$ cat src/rtl/cpu_pkg.sv
// Shared CPU datapath constants and helpers for packed multi-lane buses.
package cpu_pkg;

   localparam int XLEN      = 32;
   localparam int REG_COUNT = 32;

   // Lowest bit position of lane 'lane' in a bus of lanes 'lane_w' bits wide.
   function automatic int lane_lsb(input int lane, input int lane_w);
      return lane * lane_w;
   endfunction

endpackage

$ cat src/rtl/reg_word.sv
// One storage word of the register file: a load-enabled register with
// asynchronous active-low clear.
module reg_word #(
   parameter int WIDTH = 32
) (
   input  logic             clk,
   input  logic             rst,
   input  logic             load,
   input  logic [WIDTH-1:0] d,
   output logic [WIDTH-1:0] q
);

   logic [WIDTH-1:0] word_d;
   logic [WIDTH-1:0] word_q;

   always_comb begin
      word_d = word_q;
      if (load) begin
         word_d = d;
      end
   end

   always_ff @(posedge clk or negedge rst) begin
      if (!rst) begin
         word_q <= '0;
      end else begin
         word_q <= word_d;
      end
   end

   assign q = word_q;

endmodule

$ cat src/rtl/reg_file.sv
// Multi-port register file: one synchronous write port, NUM_RD combinational
// read ports, optional hardwired-zero entry 0 and write-to-read forwarding.
module reg_file
   import cpu_pkg::*;
#(
   parameter int WIDTH    = XLEN,
   parameter int DEPTH    = REG_COUNT,
   parameter int NUM_RD   = 2,
   parameter bit BYPASS   = 1'b1,
   parameter bit ZERO_REG = 1'b1,
   localparam int AW      = $clog2(DEPTH)
) (
   input  logic                     clk,
   input  logic                     rst,
   input  logic                     we,
   input  logic [AW-1:0]            waddr,
   input  logic [WIDTH-1:0]         wdata,
   input  logic [NUM_RD*AW-1:0]     raddr,
   output logic [NUM_RD*WIDTH-1:0]  rdata,
   output logic                     wr_zero_err
);

   logic [WIDTH-1:0] word_val [DEPTH];
   logic             wr_zero_err_d;
   logic             wr_zero_err_q;

   // With ZERO_REG the zero entry has no storage at all, so writes to it vanish.
   for (genvar i = 0; i < DEPTH; i++) begin : g_word
      if (ZERO_REG && i == 0) begin : g_zero
         assign word_val[i] = '0;
      end else begin : g_reg
         reg_word #(
            .WIDTH(WIDTH)
         ) u_word (
            .clk  (clk),
            .rst  (rst),
            .load (we && (waddr == AW'(i))),
            .d    (wdata),
            .q    (word_val[i])
         );
      end
   end

   // Forwarding is gated by rst so that lanes read zero throughout reset.
   for (genvar k = 0; k < NUM_RD; k++) begin : g_rd
      localparam int AL = lane_lsb(k, AW);
      localparam int DL = lane_lsb(k, WIDTH);

      logic [AW-1:0]    ra;
      logic             is_zero;
      logic             hit;
      logic [WIDTH-1:0] lane;

      assign ra      = raddr[AL +: AW];
      assign is_zero = ZERO_REG && (ra == '0);
      assign hit     = BYPASS && rst && we && (waddr == ra) && !is_zero;

      always_comb begin
         lane = word_val[ra];
         if (hit) begin
            lane = wdata;
         end
         if (is_zero) begin
            lane = '0;
         end
      end

      assign rdata[DL +: WIDTH] = lane;
   end

   always_comb begin
      wr_zero_err_d = ZERO_REG && we && (waddr == '0);
   end

   always_ff @(posedge clk or negedge rst) begin
      if (!rst) begin
         wr_zero_err_q <= 1'b0;
      end else begin
         wr_zero_err_q <= wr_zero_err_d;
      end
   end

   assign wr_zero_err = wr_zero_err_q;

endmodule

$ cat config.mk
export PLATFORM = ihp-sg13g2
export DESIGN_NAME = reg_file
export DESIGN_NICKNAME = d
export VERILOG_FILES = /design/src/rtl/cpu_pkg.sv /design/src/rtl/reg_word.sv /design/src/rtl/reg_file.sv
export SDC_FILE = /design/constraint.sdc
export NUM_CORES = 2
export LEC_CHECK = 0
export ABC_AREA = 1
export BUFFER_PORTS_ARGS = -buffer_cell sg13g2_buf_2
export CAP_MARGIN = 0
export CORE_ASPECT_RATIO = 1.75
export CORE_MARGIN = 18
export CORE_UTILIZATION = 50
export CTS_BUF_LIST = sg13g2_buf_8
export DETAILED_ROUTE_END_ITERATION = 6
export PLACE_DENSITY = 0.68
export SYNTH_ARGS = -nofsm -noshare
export SYNTH_HDL_FRONTEND = slang
export SYNTH_SLANG_ARGS = --single-unit
$ cat constraint.sdc
create_clock -name clk -period 1.15 [get_ports clk]
set_input_delay 0.0575 -clock clk [delete_from_list [all_inputs] [get_ports clk]]
set_output_delay 0.0575 -clock clk [all_outputs]
set_load 0.02 [all_outputs]
$ cat ihp-sg13g2_excerpts/config.mk
# Excerpt of ihp-sg13g2/config.mk
# The design's config.mk overrides what is set with ?=.
export DONT_USE_CELLS += \
sg13g2_lgcp_1 \
sg13g2_sighold \
sg13g2_slgcp_1 \
sg13g2_dfrbp_2
export CORE_MARGIN ?= 17.5
export PLACE_DENSITY ?= 0.65
export MIN_ROUTING_LAYER    ?= Metal2
export MAX_ROUTING_LAYER    ?= Metal5
$ cat ihp-sg13g2_excerpts/tech.lef
# Excerpt of ihp-sg13g2/lef/sg13g2_tech.lef
LAYER Metal1
  TYPE ROUTING ;
  DIRECTION HORIZONTAL ;
  PITCH 0.42 ;
  WIDTH 0.16 ;
END Metal1
LAYER Metal2
  TYPE ROUTING ;
  DIRECTION VERTICAL ;
  PITCH 0.48 ;
  WIDTH 0.20 ;
END Metal2
LAYER Metal3
  TYPE ROUTING ;
  DIRECTION HORIZONTAL ;
  PITCH 0.42 ;
  WIDTH 0.20 ;
END Metal3
LAYER Metal4
  TYPE ROUTING ;
  DIRECTION VERTICAL ;
  PITCH 0.48 ;
  WIDTH 0.20 ;
END Metal4
LAYER Metal5
  TYPE ROUTING ;
  DIRECTION HORIZONTAL ;
  PITCH 0.42 ;
  WIDTH 0.20 ;
END Metal5
# Excerpt of ihp-sg13g2/lef/sg13g2_stdcell.lef
SITE CoreSite
  CLASS CORE ;
  SIZE 0.48 BY 3.78 ;
END CoreSite
$ cat ihp-sg13g2_excerpts/setRC.tcl
# Excerpt of ihp-sg13g2/setRC.tcl
# Resistance in kohm and capacitance in pF, per um of wire. Final timing uses extracted values instead.
set_layer_rc -layer Metal2 -resistance 2.53519E-03 -capacitance 1.69121E-04
set_layer_rc -layer Metal3 -resistance 1.54329E-03 -capacitance 1.82832E-04
set_layer_rc -layer Metal4 -resistance 6.31424E-04 -capacitance 1.66454E-04
set_layer_rc -layer Metal5 -resistance 6.84051E-04 -capacitance 8.57431E-05
set_wire_rc -signal -resistance 2.07259E-03 -capacitance 1.73072E-04
set_wire_rc -clock -resistance 2.48603E-03 -capacitance 1.44812E-04
$ cat ihp-sg13g2_excerpts/cells.lib
/* Excerpt of the cell library that the flow read, with its values unchanged. Cells: for some kinds
   of gate, the type with the most total area after synthesis. It also covers part of the worst
   setup path after synthesis. Delay tables are given for some arcs of that path, cut to the rows
   and columns near its slews and loads. Other cells, attributes and tables are omitted. */
/* ihp-sg13g2/lib/sg13g2_stdcell_typ_1p20V_25C.lib */
library (sg13g2_stdcell_typ_1p20V_25C) {
  delay_model : table_lookup;
  capacitive_load_unit (1,pf);
  leakage_power_unit : "1pW";
  time_unit : "1ns";
  voltage_unit : "1V";
  nom_temperature : 25;
  nom_voltage : 1.2;
  operating_conditions (sg13g2_stdcell_typ_1p20V_25C) {
    process : 1;
    temperature : 25;
    voltage : 1.2;
  }
  lu_table_template (TIMING_DELAY_7x7ds1) {
    variable_1 : input_net_transition;
    variable_2 : total_output_net_capacitance;
  }
  cell (sg13g2_a21oi_1) {
    area : 9.072;
    pin (Y) {
      direction : "output";
      function : "!((A1*A2)+B1)";
      timing () {
        related_pin : "A2";
        timing_sense : negative_unate;
        timing_type : combinational;
        cell_rise (TIMING_DELAY_7x7ds1) {
          index_1 ("0.0186, 0.0966");
          index_2 ("0.001, 0.0234");
          values ( \
            "0.0549455, 0.186451", \
            "0.0831245, 0.219637" \
          );
        }
      }
    }
    pin (A1) {
      direction : "input";
      capacitance : 0.00301392;
      rise_capacitance : 0.00298592;
      fall_capacitance : 0.00304192;
    }
    pin (A2) {
      direction : "input";
      capacitance : 0.00304949;
      rise_capacitance : 0.00309582;
      fall_capacitance : 0.00300316;
    }
    pin (B1) {
      direction : "input";
      capacitance : 0.00287829;
      rise_capacitance : 0.0029488;
      fall_capacitance : 0.00280779;
    }
  }
  cell (sg13g2_buf_8) {
    area : 23.5872;
    pin (X) {
      direction : "output";
      function : "A";
      timing () {
        related_pin : "A";
        timing_sense : positive_unate;
        timing_type : combinational;
        cell_rise (TIMING_DELAY_7x7ds1) {
          index_1 ("0.0186, 0.0966, 0.174");
          index_2 ("0.001, 0.1872");
          values ( \
            "0.0558704, 0.128711", \
            "0.0936785, 0.167695", \
            "0.118276, 0.194256" \
          );
        }
      }
    }
    pin (A) {
      direction : "input";
      capacitance : 0.00856578;
      rise_capacitance : 0.00870885;
      fall_capacitance : 0.00842272;
    }
  }
  cell (sg13g2_dfrbpq_1) {
    area : 48.9888;
    cell_leakage_power : 510.516;
    pin (Q) {
      direction : "output";
      function : "IQ";
    }
    pin (CLK) {
      direction : "input";
      capacitance : 0.00276968;
      rise_capacitance : 0.00296935;
      fall_capacitance : 0.00253673;
    }
    pin (D) {
      direction : "input";
      capacitance : 0.00141962;
      rise_capacitance : 0.00140953;
      fall_capacitance : 0.00142972;
    }
    pin (RESET_B) {
      direction : "input";
      capacitance : 0.00508666;
      rise_capacitance : 0.00509659;
      fall_capacitance : 0.00507838;
    }
    ff (IQ,IQN) {
      clear : "RESET_B'";
      clocked_on : "CLK";
      next_state : "D";
    }
  }
  cell (sg13g2_nand2_1) {
    area : 7.2576;
    cell_leakage_power : 81.2456;
    pin (Y) {
      direction : "output";
      function : "!(A*B)";
      timing () {
        related_pin : "A";
        timing_sense : negative_unate;
        timing_type : combinational;
        cell_fall (TIMING_DELAY_7x7ds1) {
          index_1 ("0.0186, 0.0966");
          index_2 ("0.001, 0.0234");
          values ( \
            "0.0301493, 0.124142", \
            "0.0529312, 0.165599" \
          );
        }
      }
    }
    pin (A) {
      direction : "input";
      capacitance : 0.00288593;
      rise_capacitance : 0.00292764;
      fall_capacitance : 0.00284422;
    }
    pin (B) {
      direction : "input";
      capacitance : 0.00297812;
      rise_capacitance : 0.00309603;
      fall_capacitance : 0.0028602;
    }
  }
  cell (sg13g2_nor2_2) {
    area : 10.8864;
    pin (Y) {
      direction : "output";
      function : "!(A+B)";
      timing () {
        related_pin : "A";
        timing_sense : negative_unate;
        timing_type : combinational;
        cell_rise (TIMING_DELAY_7x7ds1) {
          index_1 ("0.0186, 0.0966");
          index_2 ("0.001, 0.0234, 0.039");
          values ( \
            "0.0393946, 0.106203, 0.15156", \
            "0.0627281, 0.136898, 0.183051" \
          );
        }
      }
    }
    pin (A) {
      direction : "input";
      capacitance : 0.00580332;
      rise_capacitance : 0.0057576;
      fall_capacitance : 0.00584904;
    }
    pin (B) {
      direction : "input";
      capacitance : 0.00560432;
      rise_capacitance : 0.00575112;
      fall_capacitance : 0.00545751;
    }
  }
  cell (sg13g2_o21ai_1) {
    area : 9.072;
    cell_leakage_power : 126.64;
    pin (Y) {
      direction : "output";
      function : "!((A1+A2)*B1)";
    }
    pin (A1) {
      direction : "input";
      capacitance : 0.00337155;
      rise_capacitance : 0.00346418;
      fall_capacitance : 0.00327892;
    }
    pin (A2) {
      direction : "input";
      capacitance : 0.0033406;
      rise_capacitance : 0.00352754;
      fall_capacitance : 0.00315366;
    }
    pin (B1) {
      direction : "input";
      capacitance : 0.00320963;
      rise_capacitance : 0.00329962;
      fall_capacitance : 0.00311964;
    }
  }
}
## Cells and area after synthesis, for the excerpt's cell types

Instances and area:

| cell | number | total area (µm²) |
|---|---|---|
| dfrbpq_1 | 993 | 48645.9 |
| nand2_1 | 2491 | 18078.7 |
| o21ai_1 | 1260 | 11430.7 |
| a21oi_1 | 652 | 5914.9 |
| buf_8 | 196 | 4623.1 |
| nor2_2 | 12 | 130.6 |
| types not in the excerpt (25) | 2285 | 22317.1 |
| total | 7889 | 111141.1 |

## Slew, load and delay along the worst setup path after synthesis

OpenSTA, ideal clock, no wires.

| launch | value |
|---|---|
| path type | input to output |
| arrival at the input port | 0.0575 ns |

Arcs:

| cell | arc | transitions | slew at the input (ns) | fanout | output load (pF) | arc delay (ns) |
|---|---|---|---|---|---|---|
| buf_16 | A to X | fall to fall | 0.0000 | 8 | 0.0669 | 0.0660 |
| nor2_2 | A to Y | fall to rise | 0.0278 | 1 | 0.0087 | 0.0654 |
| buf_8 | A to X | rise to rise | 0.0546 | 7 | 0.0778 | 0.1036 |
| buf_16 | A to X | rise to rise | 0.0527 | 10 | 0.0928 | 0.0907 |
| buf_16 | A to X | rise to rise | 0.0381 | 10 | 0.0730 | 0.0797 |
| buf_16 | A to X | rise to rise | 0.0328 | 10 | 0.0303 | 0.0686 |
| nand2_1 | A to Y | rise to fall | 0.0222 | 1 | 0.0029 | 0.0391 |
| nand3_1 | C to Y | fall to rise | 0.0320 | 1 | 0.0029 | 0.0423 |
| nand3_1 | A to Y | rise to fall | 0.0352 | 1 | 0.0029 | 0.0609 |
| nand2_1 | B to Y | fall to rise | 0.0522 | 1 | 0.0029 | 0.0437 |
| nand2_1 | A to Y | rise to fall | 0.0322 | 1 | 0.0030 | 0.0428 |
| a21oi_1 | A2 to Y | fall to rise | 0.0357 | 1 | 0.0200 | 0.1736 |

| at the end point | value |
|---|---|
| arrival time | 0.9339 ns |
| required time | 1.0925 ns |
| setup slack | 0.1586 ns |

==> key figures <==
Final layout
  – Fin cells: 9,445
  – Fill count: 11,810
  – Area Overhead vs Synth: 20.08%
  – Proportion of layout cells with a drive suffix above 1: 0.2439
  – Seq. cell area: 49,010 sq um
  – Antenna cells: 0
  – Nets: 9,492
  – Multi-input logic area: 49,330 sq um

Placement
  – GPL Wtd Cong: 0.5688
  – Pre-CTS setup slack: -891.4 ps
  – Port bufs: 114
  – Placed cell count: 9,072
  – Detailed placement HPWL: 273.9 mm

Clock network
  – Clock sinks: 993
  – H-tree depth: 5
  – Clk root buf: buf_8
  – Worst-Skew Late Latency: 490 ps
  – Clk buf depth: 4
  – Total CTS buffers: 174
  – Clk slew on worst S/H paths: 40 ps
  – CTS tree: done

Status
  – Failing checks: fanout limit, setup timing
  – Outcome: finished, violations left

Synth
  – Net Count, Synth: 7,939
  – Yosys top cell by area: dfrbpq_1
  – Top-area cell type share of the netlist area: 0.4377
  – Cell with the most instances after synthesis: nand2_1
  – Mux contribution to synthesized area: 0
  – Synth area leaders: dfrbpq_1, nand2_1, o21ai_1
  – Most frequent cells after synthesis: nand2_1, o21ai_1, dfrbpq_1
  – Top FF cell, synth: dfrbpq_1
  – Cell variety after synth: 31
  – Xor/xnor share of the synthesized area: 0.0009142
  – FF+latch count, synth: 993
  – Mean post-synth cell area: 14.09 sq um
  – Post-synthesis cell area: 111,100 sq um
  – Sequential-to-total area share from yosys stat: 0.4377
  – Post-Synthesis Cells: 7,889
  – Simple logic cell fraction of the synthesized area: 0.2562
  – Largest family of logic cells by synthesized area: simple AND/OR/NAND/NOR gates
  – Yosys warnings: 1
  – Area fraction in compound gates after synthesis: 0.1678

Pwr
  – Overall power: 95.90 mW
  – Internal power: 73.66 mW
  – Sw Ratio: 0.2318
  – Peak supply drop: 0.02833 V
  – Gate power share: 0.171
  – Clk pwr share: 0.219
  – Power per cell area: 718.5 nW/um^2
  – Leakage dissipation: 6432 nW
  – Reg power frac: 0.610
  – Net Sw Power: 22.23 mW

Critical path
  – Crit path max-delay cell type: dfrbpq_2
  – Worst-path fanout max: 2
  – Crit path DAT: 2170 ps
  – Type of origin of the critical path: register
  – FF-to-FF setup slack: -670 ps
  – Worst path cell trace: buf_1 > buf_1 > buf_1 > buf_1 > buf_1 > buf_1 > buf_1 > buf_1 > buf_1 > buf_1 > buf_1 > buf_1 > buf_1 > buf_1 > buf_1 > buf_1 > buf_1 > buf_1 > buf_2 > nand2_2 > o21ai_1
  – Setup crit end kind: register
  – Critical path's most frequent cell: buf_1
  – CP Class: register to register
  – CP peak stage delay: 190 ps
  – Worst endpoint required time: 1500 ps
  – R2R cell count: 21

Flow run
  – Max-cap check violation count: 0

Drt
  – Routed WL per cell: 37.43 um
  – Initial DRC count: 6,691
  – Final ANT Viol Nets: 0
  – Drt drc: 0
  – Vias per inst: 6.942
  – Via Count: 65,570
  – DRT Pass-1 Iters: 5
  – DRT Wirelength: 353.6 mm

STA
  – Fin crit period: 1818 ps
  – Max Slew Vio Count: 0
  – Slew margin rel.: 0.8213
  – Fmax: 550.0 MHz
  – Period utilisation layout: 1.581
  – Slew @ Worst Pin: 448.2 ps
  – Final setup fails: 82
  – Worst Slack Setup Final: -668.1 ps
  – RSZ-0062 raised after global routing: yes
  – Setup Skew: 0 ps
  – Max-fanout violation count: 1
  – Final hold violations: 0

Hold path
  – WHS Path Cells: 3
  – Min-delay worst type: primary input to register

Floorplan
  – Die X: 392.4 um
  – Rows: 164
  – Die area: 258,900 sq um
  – Starting density of the core: 0.5034
  – Core area: 220,800 sq um
  – Tap Cells: 0
  – Die Ht: 659.7 um
  – Io pins: 115

GRT
  – Metal3 GRT Util: 0.2455
  – GRT busiest layer: Metal2
  – Pin count of the biggest net entering global routing: 17
  – Gr usage total: 0.1709
  – First-pass GRT wire length: 494.9 mm
  – Initial antenna violation count: 1
  – Grt Metal2 use: 0.4191
  – Metal4 Use GR: 0.03873
  – Vias in the first global route: 59,340
  – Total grt overflow: 0
==> registers in the layout (all words and copies together), names as in the netlist <==
register and flops:
g_word.g_reg.u_word.q 992, wr_zero_err 1
==> area by class of cell <==
class                   count  share of cell area
inverters                 485             0.02448
repair buffers           2083              0.2073
multi-input cells        5705              0.3696
clock inverters             2           0.0001767
flip-flops and latches    993              0.3672
clock buffers             177             0.03128
==> stage by stage <==
step           hold slack [ps]  area, sq um  setup TNS (ps)    util
6_report                 91.13       133500          -24540  0.6045
5_1_grt                  4.287       133500          -36220  0.6045
4_1_cts                  11.82       131700          -27700  0.5963
3_5_place_dp             280.1       123200         -221860  0.5580
3_3_place_gp             275.5       123100         -191860  0.5577
2_1_floorplan            154.5       111100               0       -
==> kinds of logic after synthesis <==
group | count (synthesis)
xor gates and xnor gates | 7
AOI/OAI and AO/OA | 2027
buffers and inverters | 1191
DFF | 993
and+or+nand+nor | 3671
==> worst paths after layout <==
path	start	to
max in group asynchronous	rst	g_word[19].g_reg.u_word.q[11]
hold / removal	wdata[17]	g_word[8].g_reg.u_word.q[17]
min in group asynchronous	rst	g_word[21].g_reg.u_word.q[15]
hold reg to reg	g_word[27].g_reg.u_word.q[10]	g_word[27].g_reg.u_word.q[10]
setup / recovery	g_word[30].g_reg.u_word.q[3]	g_word[30].g_reg.u_word.q[3]
setup reg to reg	g_word[30].g_reg.u_word.q[3]	g_word[30].g_reg.u_word.q[3]
==> placed cells by master (no fill, tap or decap), types with 46 or more instances in the layout <==
cell type / netlist / layout
buf_1: 107 / 916
a21oi_2: 13 / 112
nor3_1: 69 / 46
nand2_1: 2491 / 2199
nor2_1: 243 / 176
inv_4: 5 / 47
buf_4: 261 / 268
a22oi_1: 96 / 96
a21oi_1: 652 / 553
dfrbpq_2: 0 / 200
nor2b_1: 123 / 99
buf_8: 196 / 575
buf_2: 86 / 389
buf_16: 56 / 82
o21ai_1: 1260 / 1260
nand2b_1: 72 / 72
inv_1: 465 / 270
inv_2: 9 / 163
dfrbpq_1: 993 / 793
nand2_2: 37 / 329
nand3_1: 615 / 615
nor2_2: 12 / 79
==> power groups by stage <==
stage          clock [mW]  combinational [mW]  sequential [mW]
2_1_floorplan           0                9.16             57.3
3_3_place_gp            0                13.9             58.2
3_5_place_dp            0                14.3             58.4
4_1_cts              20.7                15.5             58.1
5_1_grt              22.0                17.8             58.9
6_report             21.0                16.4             58.5
==> critical path: cells and delay by family (launching register included) <==
family	cells	cell delay, ps
flops	1	190
compound gates	1	50
buf+inv	19	1390
simple gates	1	50
==> routing by layer <==
metal,part of all wire,wire length (um)
Metal5,0.0034,1192
Metal4,0.15,51910
Metal3,0.40,140800
Metal2,0.45,159600
==> repair_timing <==
action	CTS	global route
endpoints found under the setup margin	64	64
pin swaps	319	295
setup buffers	118	67
hold buffers	30	0
resized for setup	699	409
endpoints found under the hold margin	135	0
Note: power is estimated with default switching activity, not from simulation.
